--- src/rtl/lsu_pkg.sv ---
// Shared types for the load/store unit: size encodings, FSM state type, size helpers.
// Latency: n/a (declarations and pure functions only).
// Backpressure: n/a.
package lsu_pkg;

  localparam logic [1:0] SZ_BYTE = 2'b00;
  localparam logic [1:0] SZ_HALF = 2'b01;
  localparam logic [1:0] SZ_WORD = 2'b10;
  localparam logic [1:0] SZ_ILL  = 2'b11;

  typedef enum logic [1:0] {
    ST_IDLE = 2'd0,
    ST_XFER = 2'd1,
    ST_WAIT = 2'd2,
    ST_RESP = 2'd3
  } lsu_state_e;

  // Number of bytes moved for a size code (illegal code never reaches a transfer).
  function automatic logic [2:0] size_bytes(input logic [1:0] sz);
    case (sz)
      SZ_BYTE: size_bytes = 3'd1;
      SZ_HALF: size_bytes = 3'd2;
      default: size_bytes = 3'd4;
    endcase
  endfunction

  // Illegal size or natural-alignment violation; only the two low address bits matter.
  function automatic logic is_bad_req(input logic [1:0] sz, input logic [1:0] a_lo);
    is_bad_req = (sz == SZ_ILL) ||
                 ((sz == SZ_HALF) && a_lo[0]) ||
                 ((sz == SZ_WORD) && (a_lo != 2'b00));
  endfunction

endpackage

--- src/rtl/lsu_if.sv ---
// CPU request/response and byte-memory bus bundle for the load/store unit.
// Latency: n/a (wires only).
// Backpressure: req_valid/req_ready and rsp_valid/rsp_ready handshakes; memory never stalls.
interface lsu_if #(parameter int ADDR_W = 32);
  logic              req_valid;
  logic              req_ready;
  logic              req_write;
  logic [1:0]        req_size;
  logic              req_unsigned;
  logic [ADDR_W-1:0] req_addr;
  logic [31:0]       req_wdata;
  logic              rsp_valid;
  logic              rsp_ready;
  logic [31:0]       rsp_rdata;
  logic              rsp_err;
  logic              mem_en;
  logic              mem_we;
  logic [ADDR_W-1:0] mem_addr;
  logic [7:0]        mem_wdata;
  logic [7:0]        mem_rdata;

  // The unit itself: consumes requests and memory read data, drives everything else.
  modport slave (
    input  req_valid, req_write, req_size, req_unsigned, req_addr, req_wdata,
    input  rsp_ready, mem_rdata,
    output req_ready, rsp_valid, rsp_rdata, rsp_err,
    output mem_en, mem_we, mem_addr, mem_wdata
  );

  // The environment: CPU side plus the byte-wide data memory.
  modport master (
    output req_valid, req_write, req_size, req_unsigned, req_addr, req_wdata,
    output rsp_ready, mem_rdata,
    input  req_ready, rsp_valid, rsp_rdata, rsp_err,
    input  mem_en, mem_we, mem_addr, mem_wdata
  );
endinterface

--- src/rtl/lsu_extend.sv ---
// Sign/zero extension of right-justified assembled load data by access size.
// Latency: purely combinational.
// Backpressure: none.
module lsu_extend
  import lsu_pkg::*;
(
  input  logic [31:0] data_i,
  input  logic [1:0]  size_i,
  input  logic        unsigned_i,
  output logic [31:0] data_o
);

  // Extend from bit 7 or 15; words pass through untouched.
  always_comb begin
    data_o = data_i;
    case (size_i)
      SZ_BYTE: data_o = unsigned_i ? {24'd0, data_i[7:0]}
                                   : {{24{data_i[7]}}, data_i[7:0]};
      SZ_HALF: data_o = unsigned_i ? {16'd0, data_i[15:0]}
                                   : {{16{data_i[15]}}, data_i[15:0]};
      default: data_o = data_i;
    endcase
  end

endmodule

--- src/rtl/load_store_unit.sv ---
// Load/store unit: serialises byte/half/word CPU accesses onto a byte-wide big-endian memory.
// Latency: accept at T -> error rsp T+1, store rsp T+N+1, load rsp T+N+2 (N = bytes).
// Backpressure: one request in flight; response held in RESP until rsp_ready, req_ready only in IDLE.
module load_store_unit
  import lsu_pkg::*;
#(
  parameter int ADDR_W = 32
) (
  input  logic   clk,
  input  logic   rst_n,
  lsu_if.slave   bus
);

  lsu_state_e        state_q, state_d;
  logic              write_q, write_d;
  logic [1:0]        size_q, size_d;
  logic              uns_q, uns_d;
  logic [ADDR_W-1:0] addr_q, addr_d;
  logic [31:0]       wdata_q, wdata_d;   // store bytes left-justified, shifted out MSB first
  logic [1:0]        cnt_q, cnt_d;       // byte index k within the access
  logic [31:0]       asm_q, asm_d;       // load bytes shifted in, byte 0 ends up most significant
  logic              rd_pend_q, rd_pend_d; // a load byte arrives on mem_rdata this cycle
  logic [31:0]       rdata_q, rdata_d;
  logic              err_q, err_d;

  logic [31:0] asm_next;
  logic [31:0] ext_data;
  logic [1:0]  last_idx;
  logic        in_xfer;

  assign asm_next = {asm_q[23:0], bus.mem_rdata};
  assign last_idx = 2'(size_bytes(size_q) - 3'd1);
  assign in_xfer  = (state_q == ST_XFER);

  lsu_extend u_extend (
    .data_i     (asm_next),
    .size_i     (size_q),
    .unsigned_i (uns_q),
    .data_o     (ext_data)
  );

  // Next-state, request capture, byte sequencing and response formation.
  always_comb begin
    state_d   = state_q;
    write_d   = write_q;
    size_d    = size_q;
    uns_d     = uns_q;
    addr_d    = addr_q;
    wdata_d   = wdata_q;
    cnt_d     = cnt_q;
    asm_d     = asm_q;
    rd_pend_d = 1'b0;
    rdata_d   = rdata_q;
    err_d     = err_q;

    if (rd_pend_q) begin
      asm_d = asm_next;
    end

    case (state_q)
      ST_IDLE: begin
        if (bus.req_valid) begin
          write_d = bus.req_write;
          size_d  = bus.req_size;
          uns_d   = bus.req_unsigned;
          addr_d  = bus.req_addr;
          case (bus.req_size)
            SZ_BYTE: wdata_d = bus.req_wdata << 24;
            SZ_HALF: wdata_d = bus.req_wdata << 16;
            default: wdata_d = bus.req_wdata;
          endcase
          cnt_d   = 2'd0;
          asm_d   = 32'd0;
          rdata_d = 32'd0;
          if (is_bad_req(bus.req_size, bus.req_addr[1:0])) begin
            err_d   = 1'b1;
            state_d = ST_RESP;
          end else begin
            err_d   = 1'b0;
            state_d = ST_XFER;
          end
        end
      end

      ST_XFER: begin
        rd_pend_d = !write_q;
        wdata_d   = wdata_q << 8;
        cnt_d     = cnt_q + 2'd1;
        if (cnt_q == last_idx) begin
          state_d = write_q ? ST_RESP : ST_WAIT;
        end
      end

      // Final load byte is on mem_rdata now; extend the complete value into the response.
      ST_WAIT: begin
        rdata_d = ext_data;
        state_d = ST_RESP;
      end

      ST_RESP: begin
        if (bus.rsp_ready) begin
          rdata_d = 32'd0;
          err_d   = 1'b0;
          state_d = ST_IDLE;
        end
      end

      default: state_d = ST_IDLE;
    endcase
  end

  // State register; reset aborts any transfer in progress.
  always_ff @(posedge clk or negedge rst_n) begin
    if (!rst_n) begin
      state_q   <= ST_IDLE;
      write_q   <= 1'b0;
      size_q    <= SZ_BYTE;
      uns_q     <= 1'b0;
      addr_q    <= '0;
      wdata_q   <= 32'd0;
      cnt_q     <= 2'd0;
      asm_q     <= 32'd0;
      rd_pend_q <= 1'b0;
      rdata_q   <= 32'd0;
      err_q     <= 1'b0;
    end else begin
      state_q   <= state_d;
      write_q   <= write_d;
      size_q    <= size_d;
      uns_q     <= uns_d;
      addr_q    <= addr_d;
      wdata_q   <= wdata_d;
      cnt_q     <= cnt_d;
      asm_q     <= asm_d;
      rd_pend_q <= rd_pend_d;
      rdata_q   <= rdata_d;
      err_q     <= err_d;
    end
  end

  // CPU-facing outputs straight from state and response registers.
  assign bus.req_ready = (state_q == ST_IDLE);
  assign bus.rsp_valid = (state_q == ST_RESP);
  assign bus.rsp_rdata = rdata_q;
  assign bus.rsp_err   = err_q;

  // Memory bus is quiet (all zero) outside XFER; address wraps naturally at ADDR_W bits.
  assign bus.mem_en    = in_xfer;
  assign bus.mem_we    = in_xfer && write_q;
  assign bus.mem_addr  = in_xfer ? (addr_q + ADDR_W'(cnt_q)) : '0;
  assign bus.mem_wdata = (in_xfer && write_q) ? wdata_q[31:24] : 8'd0;

endmodule

--- src/flat_wrapper.sv ---
// flat-port wrapper written by rule: the top's interface ports become plain ports
module load_store_unit_flat import lsu_pkg::*;
#(
  parameter int ADDR_W = 32
)
  (clk, rst_n, bus_req_valid, bus_req_write, bus_req_size, bus_req_unsigned, bus_req_addr, bus_req_wdata, bus_rsp_ready, bus_mem_rdata, bus_req_ready, bus_rsp_valid, bus_rsp_rdata, bus_rsp_err, bus_mem_en, bus_mem_we, bus_mem_addr, bus_mem_wdata);
  lsu_if #(.ADDR_W(ADDR_W)) bus_i ();
  input  logic clk;
  input  logic rst_n;
  input wire logic [$bits(bus_i.req_valid)-1:0] bus_req_valid;
  input wire logic [$bits(bus_i.req_write)-1:0] bus_req_write;
  input wire logic [$bits(bus_i.req_size)-1:0] bus_req_size;
  input wire logic [$bits(bus_i.req_unsigned)-1:0] bus_req_unsigned;
  input wire logic [$bits(bus_i.req_addr)-1:0] bus_req_addr;
  input wire logic [$bits(bus_i.req_wdata)-1:0] bus_req_wdata;
  input wire logic [$bits(bus_i.rsp_ready)-1:0] bus_rsp_ready;
  input wire logic [$bits(bus_i.mem_rdata)-1:0] bus_mem_rdata;
  output wire logic [$bits(bus_i.req_ready)-1:0] bus_req_ready;
  output wire logic [$bits(bus_i.rsp_valid)-1:0] bus_rsp_valid;
  output wire logic [$bits(bus_i.rsp_rdata)-1:0] bus_rsp_rdata;
  output wire logic [$bits(bus_i.rsp_err)-1:0] bus_rsp_err;
  output wire logic [$bits(bus_i.mem_en)-1:0] bus_mem_en;
  output wire logic [$bits(bus_i.mem_we)-1:0] bus_mem_we;
  output wire logic [$bits(bus_i.mem_addr)-1:0] bus_mem_addr;
  output wire logic [$bits(bus_i.mem_wdata)-1:0] bus_mem_wdata;
  assign bus_i.req_valid = bus_req_valid;
  assign bus_i.req_write = bus_req_write;
  assign bus_i.req_size = bus_req_size;
  assign bus_i.req_unsigned = bus_req_unsigned;
  assign bus_i.req_addr = bus_req_addr;
  assign bus_i.req_wdata = bus_req_wdata;
  assign bus_i.rsp_ready = bus_rsp_ready;
  assign bus_i.mem_rdata = bus_mem_rdata;
  assign bus_req_ready = bus_i.req_ready;
  assign bus_rsp_valid = bus_i.rsp_valid;
  assign bus_rsp_rdata = bus_i.rsp_rdata;
  assign bus_rsp_err = bus_i.rsp_err;
  assign bus_mem_en = bus_i.mem_en;
  assign bus_mem_we = bus_i.mem_we;
  assign bus_mem_addr = bus_i.mem_addr;
  assign bus_mem_wdata = bus_i.mem_wdata;
  load_store_unit #(.ADDR_W(ADDR_W)) u_core (.clk(clk), .rst_n(rst_n), .bus(bus_i));
endmodule
--- config.mk ---
export PLATFORM = ihp-sg13g2
export DESIGN_NAME = load_store_unit_flat
export DESIGN_NICKNAME = d
export VERILOG_FILES = /design/src/rtl/lsu_pkg.sv /design/src/rtl/lsu_if.sv /design/src/rtl/lsu_extend.sv /design/src/rtl/load_store_unit.sv /design/src/flat_wrapper.sv
export SDC_FILE = /design/constraint.sdc
export NUM_CORES = 1
export LEC_CHECK = 0
export BUFFER_PORTS_ARGS = -buffer_cell sg13g2_buf_1
export CAP_MARGIN = 10
export CORE_ASPECT_RATIO = 0.5
export CORE_MARGIN = 20
export CORE_UTILIZATION = 56
export DETAILED_ROUTE_END_ITERATION = 10
export GPL_TIMING_DRIVEN = 1
export PLACE_DENSITY = 0.9
export SYNTH_ARGS = -nofsm -noshare
export SYNTH_HDL_FRONTEND = slang
export SYNTH_HIERARCHICAL = 1
export SYNTH_SLANG_ARGS = --single-unit
--- constraint.sdc ---
create_clock -name clk -period 1.8 [get_ports clk]
set_input_delay 0.09 -clock clk [delete_from_list [all_inputs] [get_ports clk]]
set_output_delay 0.09 -clock clk [all_outputs]
set_load 0.02 [all_outputs]
# After elaboration in Yosys (flattened, before gate mapping)

Cells that the tools add are included.

Bits in registers: 138
Bits of input ports: 80
Word-level logic and storage cells: 71
Output and inout port bits: 77

$add $sub $neg: 3
Muxes and demuxes: 28
Eq/ne operators: 11
Reduce and logical (&&, ||, !) cells: 18

Operators by type and width:

| kind                                                | count |
|---|---|
| 2-to-1 mux 32 bit                                   | 9 |
| one-hot mux 32 bit (2 select lines)                 | 3 |
| one-hot mux 32 bit (3 select lines)                 | 1 |
| adder 32 x 2 -> 32 bit                              | 1 |
| 2-to-1 mux 2 bit                                    | 5 |
| AND reduction 3 bit                                 | 3 |
| equality test 2 bit, second input constant          | 4 |
| 2-to-1 mux 8 bit                                    | 1 |
| one-hot mux 2 bit (2 select lines)                  | 2 |
| one-hot mux 2 bit (4 select lines)                  | 1 |
| equality test 2 x 1 -> 1 bit, second input constant | 3 |
| zero test 2 bit                                     | 3 |
| inequality test 2 bit, second input constant        | 3 |
| nonzero test 2 bit                                  | 3 |
| 2-to-1 mux 1 bit                                    | 5 |
| AND reduction 2 bit                                 | 2 |
| logical AND 1 bit                                   | 3 |
| nonzero test 3 bit                                  | 1 |
| adder 2 x 1 -> 2 bit, second input constant         | 1 |
| equality test 2 bit                                 | 1 |
| logical OR 1 bit                                    | 2 |
| one-hot mux 1 bit (2 select lines)                  | 1 |
| subtractor 2 x 1 -> 2 bit, second input constant    | 1 |
| zero test 1 bit                                     | 1 |

# Longest topological paths before layout

Depth after elaboration: 7
Depth in mapped cells: 9
Mapped depth without buffers: 6

# By module

Netlist, hierarchy kept.

Modules (own cells, without submodules):

| module          | sequential area each (µm²) | times used | cells an instance | area an instance (µm²) |
|---|---|---|---|---|
| load_store_unit | 6,368.5                    | 1          | 687               | 11,901.5 |
| lsu_extend      | 0.0                        | 1          | 56                | 673.1 |

# Least setup slack after synthesis

OpenSTA, ideal clock, no wires.

Path type: register to output
Start: reg u_core.addr_q[2]
End: out bus_mem_addr[31]
Arrival time: 1.231 ns
Path slack: 0.479 ns
Required time: 1.710 ns
Buffers on the path: 4
Stages on the path, launching flop included: 10
Cells stage by stage: dfrbpq_1 buf_8 and3_2 buf_2 and3_1 buf_2 and4_1 buf_8 nand4_1 mux2_1

Longest elaborated chain between the ends: 2

RTL lines:

| element                  | line                   | source |
|---|---|---|
| start: declaration       | load_store_unit.sv:18  | `logic [ADDR_W-1:0] addr_q, addr_d;` |
| start signal: assignment | load_store_unit.sv:131 | `addr_q <= addr_d;` |
| adder 32 x 2 -> 32 bit   | load_store_unit.sv:150 | `assign bus.mem_addr = in_xfer ? (addr_q + ADDR_W'(cnt_q)) : '0;` |
| 2-to-1 mux 32 bit        | load_store_unit.sv:150 |  |
| end: declaration         | flat_wrapper.sv:24     | `output wire logic [$bits(bus_i.mem_addr)-1:0] bus_mem_addr;` |

Every way passes these cells.

# Final worst setup path

Start: reg u_core.cnt_q[1]
End: out bus_mem_addr[14]

Longest elaborated chain between the ends: 2

RTL lines:

| element                  | line                   | source |
|---|---|---|
| start: declaration       | load_store_unit.sv:20  | `logic [1:0] cnt_q, cnt_d;` |
| start signal: assignment | load_store_unit.sv:133 | `cnt_q <= cnt_d;` |
| adder 32 x 2 -> 32 bit   | load_store_unit.sv:150 |  |
| 2-to-1 mux 32 bit        | load_store_unit.sv:150 |  |

Every way passes these cells.

==> results.ini <==
[global_route]
overflow=0
grtUsageTotal=0.126
grt_pass1_vias=6939
grt_max_degree=17
grt_pass1_wl_um=52800
antenna_found_initial=0

[sta]
worst_pin_slew_ns=0.477
fin_worst_skew_ns=0.00770
layout_setup_ws_ns=-0.116
fin_crit_ns=1.92
hold_violations=0
fin_crit_sh=1.06
drv_slew=0
drv_fanout=1
slew_headroom=0.810
rsz0062_at_grt=yes
finalSetupViolCount=4
max_freq_ghz=0.522

[synth]
synth_cell_types=33
yosysSeqAreaShare=0.506
syn_area_per_cell_sq_um=16.9
syn_area_sq_mm=0.0126
synth_xor_area_frac=0.0265
syn-instance-count=743
synthSimpleGateAreaFrac=0.155
synth.area.top_cells=dfrbpq_1 51%, mux2_1 8.1%, a22oi_1 6.4%
netlist.area_leader.share=0.506
syn-num-nets=823
yosysWarnings=5
synth_compound_area_frac=0.144
synth_comb_area_leader=simple AND/OR/NAND/NOR gates
synth-seq-cells=130
yosys.area.top_type=dfrbpq_1
synth_mux_area_frac=0.0824

[detailed_routing]
wl_per_cell_um=38.0
drt-metal2-wl_um=18400
drt_iter0_markers=1368
wl_metal3_um=14100
totalWireLength_um=39600
drc=0
wl_metal4_um=6930
drtAntennaViolNets=0
via_per_inst=7.52
num_vias=7840
firstDrtPassIters=5

[floorplan]
rows=27
dieWidth_um=252
start_util=0.582
nWellTaps=0
die_y_um=146
design.core.area_sq_mm=0.0216
io_pins=157
die_area_sq_mm=0.0368

[clock_network]
numCtsBuffers=49
cts.sinks=130
cts_tree=done
ctsHtreeMaxLevel=5
clk_latency_ns=0.37
cts-root-buf=buf_8
path_clk_slew_ns=0.03
cts.path.max_buffers=3

[setup_path]
worstSetupStartpointType=register
endpoint_kind=output port
cp_max_fo=8
critPathRequiredTime_ns=1.71
crit_type=reg2out
r2r_setup_slack_ns=0.13
critPathArrivalTime_ns=1.83

[layout]
regArea_sq_mm=0.00640
nNetsFinal=1123
syn_to_final_growth_pct=30.3
nFillCells=711
num_antenna_cells=0
drive_gt1_frac=0.105
multiInputGateArea_sq_mm=0.00518
design_area_sq_mm=0.0164
layout_common_cells=246 x buf_1, 115 x dfrbpq_1, 74 x a22oi_1
final_common_cell=buf_1

[outcome]
outcome=finished, violations left
violations=fanout limit, setup timing

[pwr]
p_leak_nw=497
ir_worst_vdd_mv=13.3
power_density_mw_per_mm2=926

[place]
place_ws_ns=0.298
dpl_cell_area_sq_mm=0.0137
dp_hpwl_um=21200
routabilityCongestion=0.501
port_buffers=156

[run]
cap_violations=0

[hold_path]
min_path_type=in2reg

power breakdown:
group / switching [mW] / total, mW / internal [mW]
combinational: 3.03 / 4.84 / 1.81
clock: 1.17 / 3.81 / 2.63
sequential: 0.763 / 6.54 / 5.77
total: 4.96 / 15.2 / 10.2
routing by layer:
| layer | GRT usage | share of wire | vias up |
|---|---|---|---|
| Metal5 | 0 | 0.0052 | - |
| Metal4 | 0.0215 | 0.17 | 31 |
| Metal3 | 0.165 | 0.36 | 905 |
| Metal2 | 0.338 | 0.46 | 3687 |
| Metal1 | - | - | 3217 |
kinds of logic (layout without fill, tap and decap cells):
logic type             Yosys count  after routing
AND/OR/NAND/NOR                220            220
AO/OA/AOI/OAI                  174            174
buffers and inverters          139            439
flip-flops                     130            130
multiplexers                    57             57
XOR/XNOR                        23             23
timing repair:
item | in CTS | in global routing
hold buffers | 51 | 0
gates resized for setup | 5 | 38
pin swaps | 5 | 15
hold endpoints to repair | 59 | 0
endpoints found under the setup margin | 9 | 34
setup buffers | 4 | 19
Yosys cell counts, drive strengths merged:
cell type / count
nor4: 5
and2: 32
and4: 4
nand3: 13
nor3: 3
nand2: 36
a21o: 28
or2: 1
or3: 5
a22oi: 74
and3: 5
o21ai: 28
inv: 68
dfrbpq: 130
xor2: 9
nor2b: 35
nand4: 9
nand2b: 4
nor2: 63
nand3b: 5
mux2: 57
xnor2: 14
a21oi: 44
buf: 71
final cells by class:
cell class | instances | area share
Clock buffer | 49 | 0.0918
Multi-Input combinational cell | 474 | 0.316
Timing Repair Buffer | 320 | 0.178
Clock inverter | 2 | 0.000664
Sequential cell | 130 | 0.390
Inverter | 68 | 0.0228
sequential cells by signal, summed over array words and instances, names as in the netlist:
signal and flops:
u_core/addr_q 32, u_core/bus.rsp_rdata 32, u_core/wdata_q 32, u_core/asm_q 24, u_core/cnt_q 2, u_core/size_q 2
u_core/state_q 2, u_core/bus.rsp_err 1, u_core/rd_pend_q 1, u_core/uns_q 1, u_core/write_q 1
critical path, cell delays in order (launching register included):
cell and delay, ns:
dfrbpq_1 0.29, a21oi_1 0.36, nor4_2 0.30, nand4_1 0.23, a21oi_1 0.13, buf_1 0.15
path summary, 6_finish.rpt:
path,depth (start not counted),end,from
max,5,bus_mem_addr[14],u_core/cnt_q[1]
min,4,u_core/wdata_q[12],bus_req_wdata[12]
max reg2reg,6,u_core/wdata_q[4],u_core/state_q[0]
min reg2reg,1,u_core/rd_pend_q,u_core/write_q
max in group asynchronous,3,u_core/addr_q[4],rst_n
min in group asynchronous,2,u_core/bus.rsp_rdata[22],rst_n
metrics by stage:
stage | hold slack [ns] | total power [mW] | utilization | TNS [ns] | cells
after floorplan | 0.186 | 9.23 | - | 0 | 743
after global placement | 0.256 | 10.2 | 0.634 | 0 | 918
after detailed placement | 0.262 | 10.4 | 0.634 | 0 | 918
after CTS | 0.00663 | 14.3 | 0.745 | 0 | 1024
after global routing | 0.0341 | 15.7 | 0.759 | -1.12 | 1043
final | 0.0348 | 15.2 | 0.759 | -0.173 | 1043
Power figures use the tool's default switching activity.
